[src/rtl/sys_rst_seq_pkg.sv]
// sys_rst_seq_pkg: shared types and constants for the PCIe reset sequencer.
//   state_e         : 3-bit sequencer state encoding (also exported on bus.state)
//   DEF_*           : default delay / timeout values, in sys_clk cycles
//   max3()          : helper used to size the shared counter
package sys_rst_seq_pkg;

   typedef enum logic [2:0] {
      ST_PERST     = 3'd0,
      ST_WAIT_LINK = 3'd1,
      ST_USER_RST  = 3'd2,
      ST_DONE      = 3'd3,
      ST_FAIL      = 3'd4
   } state_e;

   localparam int unsigned DEF_PERST_DLY    = 100;
   localparam int unsigned DEF_USER_RST_DLY = 16;
   localparam int unsigned DEF_LINK_TIMEOUT = 4096;

   function automatic int unsigned max3(input int unsigned a,
                                        input int unsigned b,
                                        input int unsigned c);
      int unsigned m;
      m = (a > b) ? a : b;
      return (m > c) ? m : c;
   endfunction

endpackage

[src/rtl/sys_rst_seq_if.sv]
// sys_rst_seq_if: control/status bundle of the reset sequencer.
//   req_rst    : synchronous warm-reset request (to sequencer)
//   link_up    : asynchronous link status from the endpoint (to sequencer)
//   perst_n    : PCIe fundamental reset, active-low (from sequencer)
//   user_rst_n : downstream user-logic reset, active-low (from sequencer)
//   seq_done   : high only while the sequence is complete (from sequencer)
//   timeout    : sticky link-up failure flag (from sequencer)
//   state      : current state encoding, for debug (from sequencer)
// modport slave is the sequencer side, modport master the controlling side.
interface sys_rst_seq_if;

   logic       req_rst;
   logic       link_up;
   logic       perst_n;
   logic       user_rst_n;
   logic       seq_done;
   logic       timeout;
   logic [2:0] state;

   modport master (
      output req_rst, link_up,
      input  perst_n, user_rst_n, seq_done, timeout, state
   );

   modport slave (
      input  req_rst, link_up,
      output perst_n, user_rst_n, seq_done, timeout, state
   );

endinterface

[src/rtl/rst_seq_sync.sv]
// rst_seq_sync: two-flop synchronizer with asynchronous active-low reset to 0.
//   clk   : destination clock
//   rst_n : asynchronous active-low reset
//   d     : asynchronous input
//   q     : synchronized output (two clk edges of latency)
module rst_seq_sync (
   input  logic clk,
   input  logic rst_n,
   input  logic d,
   output logic q
);

   logic [1:0] sync_q;
   logic [1:0] sync_d;

   always_comb begin
      sync_d = {sync_q[0], d};
   end

   always_ff @(posedge clk or negedge rst_n) begin
      if (!rst_n) begin
         sync_q <= '0;
      end else begin
         sync_q <= sync_d;
      end
   end

   assign q = sync_q[1];

endmodule

[src/rtl/sys_rst_seq.sv]
// sys_rst_seq: PCIe power-up / warm reset sequencer.
//   sys_clk   : single clock, rising edge
//   sys_rst_n : asynchronous active-low reset
//   bus       : sys_rst_seq_if.slave (req_rst, link_up in; perst_n,
//               user_rst_n, seq_done, timeout, state out)
// Sequence: PERST (perst_n low for PERST_DLY edges) -> WAIT_LINK (until the
// synchronized link is up, or FAIL after LINK_TIMEOUT) -> USER_RST (user reset
// held USER_RST_DLY edges) -> DONE. Link loss in USER_RST/DONE returns to
// WAIT_LINK; req_rst restarts from PERST from any state.
module sys_rst_seq
   import sys_rst_seq_pkg::*;
#(
   parameter int unsigned PERST_DLY    = DEF_PERST_DLY,
   parameter int unsigned USER_RST_DLY = DEF_USER_RST_DLY,
   parameter int unsigned LINK_TIMEOUT = DEF_LINK_TIMEOUT
) (
   input  logic          sys_clk,
   input  logic          sys_rst_n,
   sys_rst_seq_if.slave  bus
);

   localparam int unsigned CW = $clog2(max3(PERST_DLY, USER_RST_DLY, LINK_TIMEOUT) + 1);

   // PERST/USER_RST leave on the N-th edge in state, so they compare against
   // N-1; WAIT_LINK fails on the cycle the count has reached LINK_TIMEOUT.
   localparam logic [CW-1:0] PERST_LAST = CW'(PERST_DLY - 1);
   localparam logic [CW-1:0] USER_LAST  = CW'(USER_RST_DLY - 1);
   localparam logic [CW-1:0] LINK_LAST  = CW'(LINK_TIMEOUT);

   state_e        state_q, state_d;
   logic [CW-1:0] cnt_q, cnt_d;
   logic          perst_n_q, perst_n_d;
   logic          user_rst_n_q, user_rst_n_d;
   logic          seq_done_q, seq_done_d;
   logic          timeout_q, timeout_d;
   logic          link_s;

   rst_seq_sync u_sync (
      .clk   (sys_clk),
      .rst_n (sys_rst_n),
      .d     (bus.link_up),
      .q     (link_s)
   );

   always_comb begin
      state_d = state_q;

      if (bus.req_rst) begin
         state_d = ST_PERST;
      end else begin
         case (state_q)
            ST_PERST: begin
               if (cnt_q == PERST_LAST) state_d = ST_WAIT_LINK;
            end
            ST_WAIT_LINK: begin
               // link-up is tested first so it wins a same-cycle timeout
               if (link_s)                  state_d = ST_USER_RST;
               else if (cnt_q == LINK_LAST) state_d = ST_FAIL;
            end
            ST_USER_RST: begin
               if (!link_s)                 state_d = ST_WAIT_LINK;
               else if (cnt_q == USER_LAST) state_d = ST_DONE;
            end
            ST_DONE: begin
               if (!link_s) state_d = ST_WAIT_LINK;
            end
            ST_FAIL: begin
               state_d = ST_FAIL;
            end
            default: begin
               state_d = ST_PERST;
            end
         endcase
      end

      // one shared counter: cleared on every state change or request,
      // otherwise counts up and saturates at all-ones
      if (bus.req_rst || (state_d != state_q)) begin
         cnt_d = '0;
      end else if (cnt_q == '1) begin
         cnt_d = cnt_q;
      end else begin
         cnt_d = cnt_q + 1'b1;
      end

      // outputs decoded from the next state so every port is a plain flop
      perst_n_d    = (state_d != ST_PERST);
      user_rst_n_d = (state_d == ST_DONE);
      seq_done_d   = (state_d == ST_DONE);
      timeout_d    = (state_d == ST_FAIL);
   end

   always_ff @(posedge sys_clk or negedge sys_rst_n) begin
      if (!sys_rst_n) begin
         state_q      <= ST_PERST;
         cnt_q        <= '0;
         perst_n_q    <= 1'b0;
         user_rst_n_q <= 1'b0;
         seq_done_q   <= 1'b0;
         timeout_q    <= 1'b0;
      end else begin
         state_q      <= state_d;
         cnt_q        <= cnt_d;
         perst_n_q    <= perst_n_d;
         user_rst_n_q <= user_rst_n_d;
         seq_done_q   <= seq_done_d;
         timeout_q    <= timeout_d;
      end
   end

   assign bus.perst_n    = perst_n_q;
   assign bus.user_rst_n = user_rst_n_q;
   assign bus.seq_done   = seq_done_q;
   assign bus.timeout    = timeout_q;
   assign bus.state      = state_q;

endmodule

[src/flat_wrapper.sv]
// flat-port wrapper written by rule: the top's interface ports become plain ports
module sys_rst_seq_flat import sys_rst_seq_pkg::*;
#(
   parameter int unsigned PERST_DLY    = DEF_PERST_DLY,
   parameter int unsigned USER_RST_DLY = DEF_USER_RST_DLY,
   parameter int unsigned LINK_TIMEOUT = DEF_LINK_TIMEOUT
)
  (sys_clk, sys_rst_n, bus_req_rst, bus_link_up, bus_perst_n, bus_user_rst_n, bus_seq_done, bus_timeout, bus_state);
  sys_rst_seq_if bus_i ();
  input  logic sys_clk;
  input  logic sys_rst_n;
  input wire logic [$bits(bus_i.req_rst)-1:0] bus_req_rst;
  input wire logic [$bits(bus_i.link_up)-1:0] bus_link_up;
  output wire logic [$bits(bus_i.perst_n)-1:0] bus_perst_n;
  output wire logic [$bits(bus_i.user_rst_n)-1:0] bus_user_rst_n;
  output wire logic [$bits(bus_i.seq_done)-1:0] bus_seq_done;
  output wire logic [$bits(bus_i.timeout)-1:0] bus_timeout;
  output wire logic [$bits(bus_i.state)-1:0] bus_state;
  assign bus_i.req_rst = bus_req_rst;
  assign bus_i.link_up = bus_link_up;
  assign bus_perst_n = bus_i.perst_n;
  assign bus_user_rst_n = bus_i.user_rst_n;
  assign bus_seq_done = bus_i.seq_done;
  assign bus_timeout = bus_i.timeout;
  assign bus_state = bus_i.state;
  sys_rst_seq #(.PERST_DLY(PERST_DLY), .USER_RST_DLY(USER_RST_DLY), .LINK_TIMEOUT(LINK_TIMEOUT)) u_core (.sys_clk(sys_clk), .sys_rst_n(sys_rst_n), .bus(bus_i));
endmodule
[config.mk]
export PLATFORM = asap7
export DESIGN_NAME = sys_rst_seq_flat
export DESIGN_NICKNAME = d
export VERILOG_FILES = /design/src/rtl/sys_rst_seq_pkg.sv /design/src/rtl/sys_rst_seq_if.sv /design/src/rtl/rst_seq_sync.sv /design/src/rtl/sys_rst_seq.sv /design/src/flat_wrapper.sv
export SDC_FILE = /design/constraint.sdc
export NUM_CORES = 1
export LEC_CHECK = 0
export ABC_AREA = 1
export ABC_CLOCK_PERIOD_IN_PS = 415
export BUFFER_PORTS_ARGS = -buffer_cell BUFx2_ASAP7_75t_R
export CORE_MARGIN = 1.2
export CORE_UTILIZATION = 60
export CORNER = BC
export CTS_BUF_LIST = BUFx2_ASAP7_75t_R
export DETAILED_ROUTE_END_ITERATION = 10
export PLACE_DENSITY = 0.83
export SLEW_MARGIN = 20
export SYNTH_ARGS = -nofsm -noshare
export SYNTH_HDL_FRONTEND = slang
export SYNTH_SLANG_ARGS = --single-unit
[constraint.sdc]
# times in ps, capacitances in fF
create_clock -name sys_clk -period 415 [get_ports sys_clk]
set_input_delay 124.5 -clock sys_clk [delete_from_list [all_inputs] [get_ports sys_clk]]
set_output_delay 124.5 -clock sys_clk [all_outputs]
set_load 0.5 [all_outputs]
Word-level counts from Yosys, hierarchy flattened
Index checks and enable logic that the tools add are counted.
Word-level totals
  register bits: 21
  bits in latches: 0
  memory bits (writable): 0
  ROM bits: 0
  bits of input ports: 4
  output and inout bits: 7
  logic and storage cells: 32
  memories kept: 0
Cells by class
  add/subtract/negate cells: 1
  multiply operators: 0
  div/mod/pow operators: 0
  $lt $le $gt $ge: 0
  equal/unequal tests: 12
  shift operators: 0
  muxes and demuxes: 10
  bitwise gates (word level): 0
  reductions and logical operators: 3
Operators with widths (number)
  $eq 13x13->1 const B: 2
  $mux 13: 2
  $mux 3: 7
  $pmux 3 s5: 1
  $add 13x1->13 const B: 1
  $eq 13x4->1 const B: 1
  $eq 13x7->1 const B: 1
  $eq 3x2->1 const B: 3
  $eq 3x3->1 const B: 2
  $eq 3x1->1 const B: 1
  $logic_not 3->1: 1
  $ne 3x3->1: 1
  $reduce_bool 3->1: 1
  $ne 2x1->1 const B: 1
  $logic_or 1x1->1: 1

Depth between registers and ports, before layout
Gate-level depths: netlist of run 1.
  word-level depth: 8
  mapped depth: 9
  gate-level depth less buffers: 9

Cells and area by module
A second synthesis of run 1 with hierarchy kept.
Second synthesis, totals
  cells, all modules: 132
  area total of the unflattened synthesis: 18.633 sq um
Modules (own cells, without submodules)
  sys_rst_seq: instances 1, cells each 127, area an instance 17.686 sq um, seq. area each 6.823 sq um
  rst_seq_sync: instances 1, cells each 5, area an instance 0.948 sq um, seq. area each 0.758 sq um

Worst setup path after synthesis of run 1
OpenSTA, ideal clock, no wires.
  path type: input port to flip-flop
  start point: in bus_req_rst
  end point: reg u_core.cnt_q[10]
  setup time: 15.0 ps
  arrival: 220.9 ps
  data required time: 400.0 ps
  slack: 179.1 ps
  stages: 8
  path buffers: 1
  path through: INVx1 -> AND4x1 -> BUFx2 -> AOI21x1 -> OAI21x1 -> NOR2x1 -> OAI21x1 -> NOR2x1
On the way
  longest elaborated chain between the ends: 4
  elaborated cells between the ends (all ways): 5
  those cells by class: eq/ne: 2; mux: 2; reduce/logical: 1
RTL lines
  start, declared: RTL line flat_wrapper.sv:12  | input wire logic [$bits(bus_i.req_rst)-1:0] bus_req_rst;
  $mux 3 (*): RTL line sys_rst_seq.sv:48  | if (bus.req_rst) begin
  named net u_core.state_d[1]: RTL line sys_rst_seq.sv:30  | state_e state_q, state_d;
  $ne 3x3->1 (*): RTL line sys_rst_seq.sv:78  | if (bus.req_rst || (state_d != state_q)) begin
  $logic_or 1x1->1 (*): RTL line sys_rst_seq.sv:78
  $ne 2x1->1 (no source line) or $mux 13 (tied branches)
  end signal, assigned: RTL line sys_rst_seq.sv:103  | cnt_q <= cnt_d;
  end, declared: RTL line sys_rst_seq.sv:31  | logic [CW-1:0] cnt_q, cnt_d;
The timed path passes the listed nets; every way through them passes the cells marked *.
A chain may end at the register's enable or synchronous reset.

Worst setup path after layout of run 1
  start point: reg u_core.state_q[1] (netlist: u_core.bus.state[1])
  end point: out bus_state[1]
RTL lines
  start, declared: RTL line sys_rst_seq.sv:30
  start signal, assigned: RTL line sys_rst_seq.sv:102  | state_q <= state_d;
  end, declared: RTL line flat_wrapper.sv:18  | output wire logic [$bits(bus_i.state)-1:0] bus_state;
No word-level cell between the ends.

==> results of run 1 <==
==> worst max-delay path by stage <==
stage,endpoint,cells past startpoint
3_5_place_dp,u_core.cnt_q[5],8
2_1_floorplan,u_core.cnt_q[10],8
4_1_cts,bus_state[1],2
6_report,bus_state[1],2
3_3_place_gp,u_core.cnt_q[12],8
5_1_grt,bus_timeout,2
==> where the power goes <==
part / switching (mW) / internal (mW)
registers: 0.00128 / 0.0435
clock network: 0.0203 / 0.00991
logic: 0.00822 / 0.00364
total: 0.0298 / 0.0571
==> cells by family after synthesis <==
kind of cell	count (synthesis)
buffers and inverters	29
AOI/OAI and AO/OA	21
xor gates and xnor gates	7
and+or+nand+nor	66
other	1
DFF	20
==> per-stage QoR <==
stage | setup WS, ps | cells | area (um2) | hold slack, ps
floorplan | 179 | 163 | 20.9 | 30.8
global placement | 162 | 209 | 22.5 | 31.8
detailed placement | 159 | 209 | 22.5 | 32.3
CTS | 162 | 212 | 22.7 | 32.6
global route | 157 | 212 | 22.7 | 33.5
finish | 162 | 212 | 22.7 | 32.2
==> worst max-delay path, stage by stage, from the launching register on <==
cell         delay, ps
DFFASRHQNx1         65
INVx2               14
BUFx2               15
==> metal layers <==
| layer | part of all wire, % | vias to the layer above | routed length [um] | track usage (%) |
|---|---|---|---|---|
| M1 | - | 475 | - | - |
| M2 | 39 | 609 | 103 | 12.5 |
| M3 | 51 | 36 | 132 | 11.1 |
| M4 | 6.9 | 7 | 18 | 1.10 |
| M5 | 2.3 | 0 | 6 | 1.83 |
| M6 | 0 | 0 | 0 | 0 |
| M7 | 0 | - | 0 | 0 |
==> flip-flops by register name, indices dropped and copies added, names as in the netlist <==
register,cells
u_core.bus.perst_n,1
u_core.bus.state,3
u_core.bus.user_rst_n,1
u_core.cnt_q,13
u_core.u_sync.sync_q,2
==> cell usage in the layout, fill, tap and decap left out <==
| master | n |
|---|---|
| OR3x1 | 2 |
| NOR2x1 | 23 |
| TIEHIx1 | 20 |
| XNOR2x2 | 2 |
| OR2x2 | 1 |
| NOR3x1 | 2 |
| XOR2x2 | 5 |
| AOI21x1 | 3 |
| NAND2x2 | 2 |
| AND4x1 | 1 |
| INVx2 | 4 |
| OAI21x1 | 6 |
| NAND3x2 | 2 |
| NOR3x2 | 1 |
| AND2x2 | 8 |
| INVx3 | 1 |
| DFFASRHQNx1 | 20 |
| NAND3x1 | 2 |
| BUFx2 | 13 |
| AOI211x1 | 8 |
| NOR2x2 | 3 |
| INVx1 | 20 |
| NAND2x1 | 18 |
| OR2x4 | 1 |
| AO21x1 | 4 |
==> area by class of cell <==
cell class	instances	area share (%)
multi-input cells	94	48.2
flip-flops and latches	20	33.4
inverters	25	5.21
well taps	40	5.14
tie cells	20	3.86
repair buffers	10	3.21
clock buffers	3	0.964
==> results.toml, run 1 <==
[status]
status = "finished clean"

[clock_network]
cts_made_buffers = 3
hold_buffers = 0
postCtsSetupRepairBufs = 0
clockBufferDepth = 2
cts.sinks = 20
clock-root-buffer = "BUFx2"
clock_latency_ps = 33
path_clk_slew_ps = 23
htree_levels = 1
ctsResizeCount = 0
cts_tree = "done"

[pwr]
power_density_nw_per_um2 = 3830
leakagePower_nw = 10.7
power_mw = 0.0868
irDropWorstVdd_uv = 2370

[logic_synthesis]
synth_common_cells = "NOR2x1, DFFASRHQNx1, INVx1"
synth-simple-area-share_pct = 34.9
synth_compound_area_share_pct = 13.9
yosys.area.top_type_share_pct = 37.8
syn_avg_cell_area_um2 = 0.139
synth.most_common_cell = "NOR2x1"
yosysWarnings = 1
syn_inst = 144
synth_area_leaders = "DFFASRHQNx1, NOR2x1, NAND2x1"
synthArstFlopShare_pct = 100
synth_comb_area_leader = "simple AND/OR/NAND/NOR gates"
synth_flop_cell = "DFFASRHQNx1"
synth_fa_ha_area_share_pct = 0
synth.distinct_cells = 26
syn_area_um2 = 20.1
synth_top_area_cell = "DFFASRHQNx1"
synth_xor_area_share_pct = 5.59
ys_ff_latch = 20
yosysSeqAreaShare_pct = 37.8

[route]
drc_errors = 0
detail_route.iter0.violations = 20
wl_um = 261
wire_per_inst_um = 1.23
vias = 1127
viasPerCell = 5.32
drt_first_pass_iters = 2
ant_nets = 0

[cells_and_area]
nFillCells = 169
antenna_cells = 0
syn_to_final_growth_pct = 13.0
seq_area_um2 = 7.58
fin_nets = 178
final_core_utilization_pct = 73.4
drive_gt1_share_pct = 25.0
multi_input_area_um2 = 10.9

[global_routing]
grt_max_degree = 21
grt_pass1_wl_um = 477
grt_util_all_layers_pct = 5.43
grt_pass1_vias = 1145
overflow = 0

[timing]
rsz0062_at_grt = "false"
setup_viol = 0
fin_crit_ps = 253
drv_slew = 0
tns_ps = 0
slew_headroom_pct = 80.2
worst_pin_slew_ps = 63.4
skew_ps = 2.60
hold_violations = 0
post-route-period-util_pct = 60.9
fmax_mhz = 3960

[hold_path]
whs_path_depth = 1
min_path_type = "reg -> reg"
worstHoldEndpoint = "u_core.u_sync.sync_q[1]"
hp-start = "u_core.u_sync.sync_q[0]"

[critical_path]
worstPathRequired_ps = 291
reg2reg_setup_slack_ps = 199
end_kind = "output pin"
cp-startpoint = "u_core.bus.state[1]"
cp_data_arrival_time_ps = 128
ff2ff_path_depth = 9
crit_fanout = 7
crit_type = "reg -> out"
setup.worst_path.start_class = "register"
crit-reg2reg-launch = "u_core.cnt_q[0]"
timing.rr.end = "u_core.cnt_q[3]"

[place]
place_congestion = 0.492
port_buffers = 10
dp_hpwl_um = 219

[floorplanning]
rows = 20
io_pins = 11
initial_core_util_pct = 65.0
dieWidth_um = 8.18
die_h_um = 8.18
die_area_um2 = 67.0
core_area_um2 = 30.9

[flow_run]
max-cap-violations = 0
(Power assumes the default switching activity.)
==> inputs of run 2 (changes only) <==
--- a/config.mk
+++ b/config.mk
@@ -6,7 +6,7 @@
 export NUM_CORES = 1
 export LEC_CHECK = 0
 export ABC_AREA = 1
-export ABC_CLOCK_PERIOD_IN_PS = 415
+export ABC_CLOCK_PERIOD_IN_PS = 240
 export BUFFER_PORTS_ARGS = -buffer_cell BUFx2_ASAP7_75t_R
 export CORE_MARGIN = 1.2
 export CORE_UTILIZATION = 60
==> constraint.sdc (replaced) <==
# times in ps, capacitances in fF
create_clock -name sys_clk -period 240 [get_ports sys_clk]
set_input_delay 72 -clock sys_clk [delete_from_list [all_inputs] [get_ports sys_clk]]
set_output_delay 72 -clock sys_clk [all_outputs]
set_load 0.5 [all_outputs]
==> run 2 against run 1 <==
Utilization increased by 0.52 points. Largest power group unchanged. Critical path type is now reg -> reg. Count of clock-buffer cells in the layout did not move. Final cell count grew 0.94%. Critical endpoint is now u_core.cnt_q[12]. Register-to-register slack got worse by 180 ps. Total power rose by 82%. First-iteration DRC count fell by 40%. Non-clock buffer count is 1 higher.
==> results.toml, run 2 (same netlist as run 1, synthesis figures left out) <==
[floorplanning]
die_area_um2 = 67.0
initial_core_util_pct = 65.0
io_pins = 11
dieWidth_um = 8.18
rows = 20
die_h_um = 8.18
core_area_um2 = 30.9

[critical_path]
end_kind = "register"
crit_fanout = 8
worst_path_most_repeated_cell = "NOR2x1"
cp_data_arrival_time_ps = 240
cp_num_buf_inv = 1
path_cells = "INVx1 -> NOR2x1 -> NAND2x1 -> NOR2x1 -> NAND2x1 -> NAND3x1 -> NOR2x1 -> AOI21x1 -> AOI211x1"
worstPathRequired_ps = 261
slowest_stage = "DFFASRHQNx1"
crit_type = "reg -> reg"
setup.worst_path.start_class = "register"
slowest_delay_ps = 63
cp_top_family = "simple AND/OR/NAND/NOR gates"

[global_routing]
grt-busiest-layer = "M3"
grt_pass1_vias = 1204
use_m2_pct = 12.2
grt_pass1_wl_um = 518
overflow = 0
grt_max_degree = 21
m4_usage_pct = 1.52
grt_util_all_layers_pct = 5.99
grtUsagem3_pct = 13.4

[clock_network]
cts_tree = "done"
ctsResizeCount = 0
postCtsSetupRepairBufs = 0
path_clk_slew_ps = 26
clockBufferDepth = 2
hold_buffers = 0
clock_latency_ps = 35
cts_made_buffers = 3
clock-root-buffer = "BUFx2"
cts.sinks = 20
htree_levels = 1

[route]
wire_per_inst_um = 1.42
viasPerCell = 5.62
ant_nets = 0
drc_errors = 0
detail_route.iter0.violations = 12
wl_um = 303
drt_first_pass_iters = 2
vias = 1202

[timing]
worst_slack_ps = 20.2
drv_slew = 0
tns_ps = 0
worst_pin_slew_ps = 68.3
skew_ps = 2.94
fmax_mhz = 4550
fin_crit_ps = 220
setup_viol = 0
rsz0062_at_grt = "false"
hold_violations = 0
post-route-period-util_pct = 91.6
slew_headroom_pct = 78.7

[cells_and_area]
multi_input_area_um2 = 10.9
syn_to_final_growth_pct = 13.8
largest_register_ff_count = 13
seq_area_um2 = 7.58
mostFrequentLayoutCell = "NOR2x1"
layout.cells.most_common_list = "NOR2x1, INVx1, DFFASRHQNx1, TIEHIx1, NAND2x1"
drive_gt1_share_pct = 25.9
antenna_cells = 0
fin_nets = 179
regMostFlops = "u_core.cnt_q"
nFillCells = 164

[pwr]
leakagePower_nw = 10.9
seqPwrFrac_pct = 49.0
pwr-share-comb_pct = 13.4
irDropWorstVdd_uv = 4060
clockPowerShare_pct = 37.6
switchingPower_mw = 0.0569
p_sw_share_pct = 36.0
power_density_nw_per_um2 = 6910
p_int_mw = 0.101

[place]
place_congestion = 0.515
port_buffers = 10
pre_cts_ws_ps = 25.4
dp_hpwl_um = 247

[hold_path]
min_path_type = "reg -> reg"

[flow_run]
max-cap-violations = 0

[status]
status = "finished clean"
## run 2: layer usage
metal | part of all wire, % | routed length [um] | up-vias
M1 | - | - | 478
M2 | 36 | 110 | 659
M3 | 53 | 160 | 56
M4 | 7.6 | 23 | 9
M5 | 2.6 | 8 | 0
M6 | 0 | 0 | 0
M7 | 0 | 0 | -
## run 2: layout make-up
cell class / instances / area share, %
Multi-Input combinational cell: 94 / 47.9
Sequential cell: 20 / 33.2
Inverter: 25 / 5.17
Tap cell: 40 / 5.11
Tie cell: 20 / 3.83
Timing Repair Buffer: 11 / 3.57
Clock buffer: 3 / 0.957
Clock inverter: 1 / 0.319
## run 2: worst paths after layout
check,from,endpoint,slack (ps),cells past startpoint
setup / recovery,u_core.cnt_q[4],u_core.cnt_q[12],20,9
hold / removal,u_core.u_sync.sync_q[0],u_core.u_sync.sync_q[1],32,1
setup reg to reg,u_core.cnt_q[4],u_core.cnt_q[12],20,9
hold reg to reg,u_core.u_sync.sync_q[0],u_core.u_sync.sync_q[1],32,1
max in group asynchronous,sys_rst_n,u_core.cnt_q[12],184,1
min in group asynchronous,sys_rst_n,u_core.cnt_q[4],42,1
## run 2: per-stage QoR
stage               cells  cell area [um2]  power, mW  hold slack (ps)  util [%]
detailed placement    210             22.6      0.101             31.8      73.0
global placement      210             22.6      0.100             32.0      73.0
global route          214             22.8      0.164             31.6      73.9
floorplan             163             20.9     0.0959             30.8         -
finish                214             22.8      0.158             31.8      73.9
CTS                   214             22.8      0.159             31.9      73.9
## run 2: power by group through the flow
stage | clock network (mW) | logic, mW | registers [mW]
after CTS | 0.0607 | 0.0209 | 0.0774
after floorplan | 0 | 0.0161 | 0.0797
after global placement | 0 | 0.0207 | 0.0798
final | 0.0594 | 0.0211 | 0.0774
after detailed placement | 0 | 0.0208 | 0.0799
after global routing | 0.0635 | 0.0225 | 0.0776
==> inputs of run 3 (changes only) <==
--- a/config.mk
+++ b/config.mk
@@ -8,6 +8,7 @@
 export ABC_AREA = 1
 export ABC_CLOCK_PERIOD_IN_PS = 240
 export BUFFER_PORTS_ARGS = -buffer_cell BUFx2_ASAP7_75t_R
+export CORE_ASPECT_RATIO = 2
 export CORE_MARGIN = 1.2
 export CORE_UTILIZATION = 60
 export CORNER = BC
==> run 3 against run 2 <==
Count of clock-buffer cells in the layout unchanged. Non-clock buffer count unchanged. Global-route usage increased by 0.43 points. Die area increased by 2.5%. Total power decreased by 0.88%. Largest power group unchanged. Clock skew increased by 0.18 ps. Sequential share of layout area decreased by 0.73 points. Final area increased by 2.2%. Register-to-register slack improved by 3 ps. Sequential cell count unchanged. Final cell count increased by 8.4%.
==> results.toml, run 3 (same netlist as run 1, synthesis figures left out) <==
[route]
detail_route.iter0.violations = 2
drt_first_pass_iters = 2
drc_errors = 0
wl_um = 323
vias = 1222
viasPerCell = 5.27
ant_nets = 0
wire_per_inst_um = 1.39

[floorplanning]
die_h_um = 10.6
die_area_um2 = 68.7
dieWidth_um = 6.49
io_pins = 11
rows = 29
initial_core_util_pct = 64.2
core_area_um2 = 31.3

[critical_path]
slowest_stage = "DFFASRHQNx1"
cp-startpoint = "u_core.cnt_q[4]"
cp_data_arrival_time_ps = 237
crit_fanout = 8
slowest_delay_ps = 62
end_kind = "register"
cp_num_buf_inv = 1
setup.worst_path.start_class = "register"
crit_type = "reg -> reg"
cp_top_family = "simple AND/OR/NAND/NOR gates"
timing.rr.end = "u_core.cnt_q[8]"
worstPathRequired_ps = 260
reg2reg_setup_slack_ps = 23
crit-reg2reg-launch = "u_core.cnt_q[4]"
path_cells = "INVx1 -> NOR2x1 -> NAND2x1 -> NOR2x1 -> NAND2x1 -> NAND3x1 -> NOR2x1 -> AOI21x1 -> AOI211x1"
worst_path_most_repeated_cell = "NOR2x1"
ff2ff_path_depth = 9

[place]
port_buffers = 10
dp_hpwl_um = 278
place_congestion = 0.501
placed_area_um2 = 23.1

[clock_network]
clockBufferDepth = 2
clock-root-buffer = "BUFx2"
hold_buffers = 0
cts_made_buffers = 3
postCtsSetupRepairBufs = 0
cts_tree = "done"
cts.sinks = 20
htree_levels = 1
ctsResizeCount = 0
path_clk_slew_ps = 26
clock_latency_ps = 34

[timing]
slew_headroom_pct = 78.8
post-route-period-util_pct = 90.5
hold_violations = 0
skew_ps = 3.12
worst_pin_slew_ps = 68.0
fin_crit_ps = 217
drv_slew = 0
fmax_mhz = 4600
setup_viol = 0
tns_ps = 0
rsz0062_at_grt = "false"

[cells_and_area]
antenna_cells = 0
syn_to_final_growth_pct = 16.3
layout.cells.most_common_list = "NOR2x1, INVx1, DFFASRHQNx1, TIEHIx1, NAND2x1"
regMostFlops = "u_core.cnt_q"
drive_gt1_share_pct = 25.9
mostFrequentLayoutCell = "NOR2x1"
largest_register_ff_count = 13
fin_nets = 179
fin_area_um2 = 23.4

[flow_run]
max-cap-violations = 0

[pwr]
clockPowerShare_pct = 36.8
irDropWorstVdd_uv = 2020
leakagePower_nw = 10.9
p_sw_share_pct = 36.1
switchingPower_mw = 0.0564
seqPwrFrac_pct = 49.5
power_density_nw_per_um2 = 6700
pwr-share-comb_pct = 13.7
p_int_mw = 0.100

[global_routing]
overflow = 0
grt_max_degree = 21
grt_util_all_layers_pct = 6.42
grt_pass1_vias = 1215
grt_pass1_wl_um = 559

[hold_path]
hp-start = "u_core.u_sync.sync_q[0]"
whs_path_depth = 1
min_path_type = "reg -> reg"
worstHoldEndpoint = "u_core.u_sync.sync_q[1]"

[status]
status = "finished clean"
run 3: layout make-up:
class | instances | area [um2]
Clock buffer | 3 | 0.219
Clock inverter | 1 | 0.0583
Fill cell | 174 | 7.93
Inverter | 25 | 1.18
Multi-Input combinational cell | 94 | 10.9
Sequential cell | 20 | 7.58
Tap cell | 58 | 1.69
Tie cell | 20 | 0.875
Timing Repair Buffer | 11 | 0.816
run 3: power by group through the flow:
stage / clock, mW / sequential [mW] / combinational [mW]
floorplan: 0 / 0.0797 / 0.0161
global placement: 0 / 0.0799 / 0.0209
detailed placement: 0 / 0.0800 / 0.0211
CTS: 0.0588 / 0.0775 / 0.0212
global route: 0.0621 / 0.0777 / 0.0225
finish: 0.0576 / 0.0775 / 0.0214
run 3: worst max-delay path by stage:
stage,end,slack (ps),cells past startpoint
after floorplan,u_core.cnt_q[12],42,9
after global placement,u_core.cnt_q[6],31,8
after detailed placement,u_core.cnt_q[4],28,9
after CTS,u_core.cnt_q[8],24,8
after global routing,u_core.cnt_q[3],15,9
final,u_core.cnt_q[8],23,9
run 3: layer usage:
metal / track usage [%] / wire length [um] / share of wire (%)
M7: 0 / 0 / 0
M6: 0 / 0 / 0
M5: 1.95 / 6 / 1.9
M4: 0.924 / 12 / 3.7
M3: 16.0 / 205 / 63
M2: 11.5 / 99 / 31
run 3: stage by stage:
stage / utilization (%) / total power [mW] / hold slack [ps] / instances / setup slack [ps]
global route: 74.7 / 0.162 / 31.7 / 232 / 15.5
CTS: 74.7 / 0.157 / 33.4 / 232 / 23.8
finish: 74.7 / 0.156 / 32.6 / 232 / 22.8
detailed placement: 73.8 / 0.101 / 33.1 / 228 / 28.2
floorplan: - / 0.0959 / 30.8 / 163 / 42.4
global placement: 73.8 / 0.101 / 31.7 / 228 / 31.3
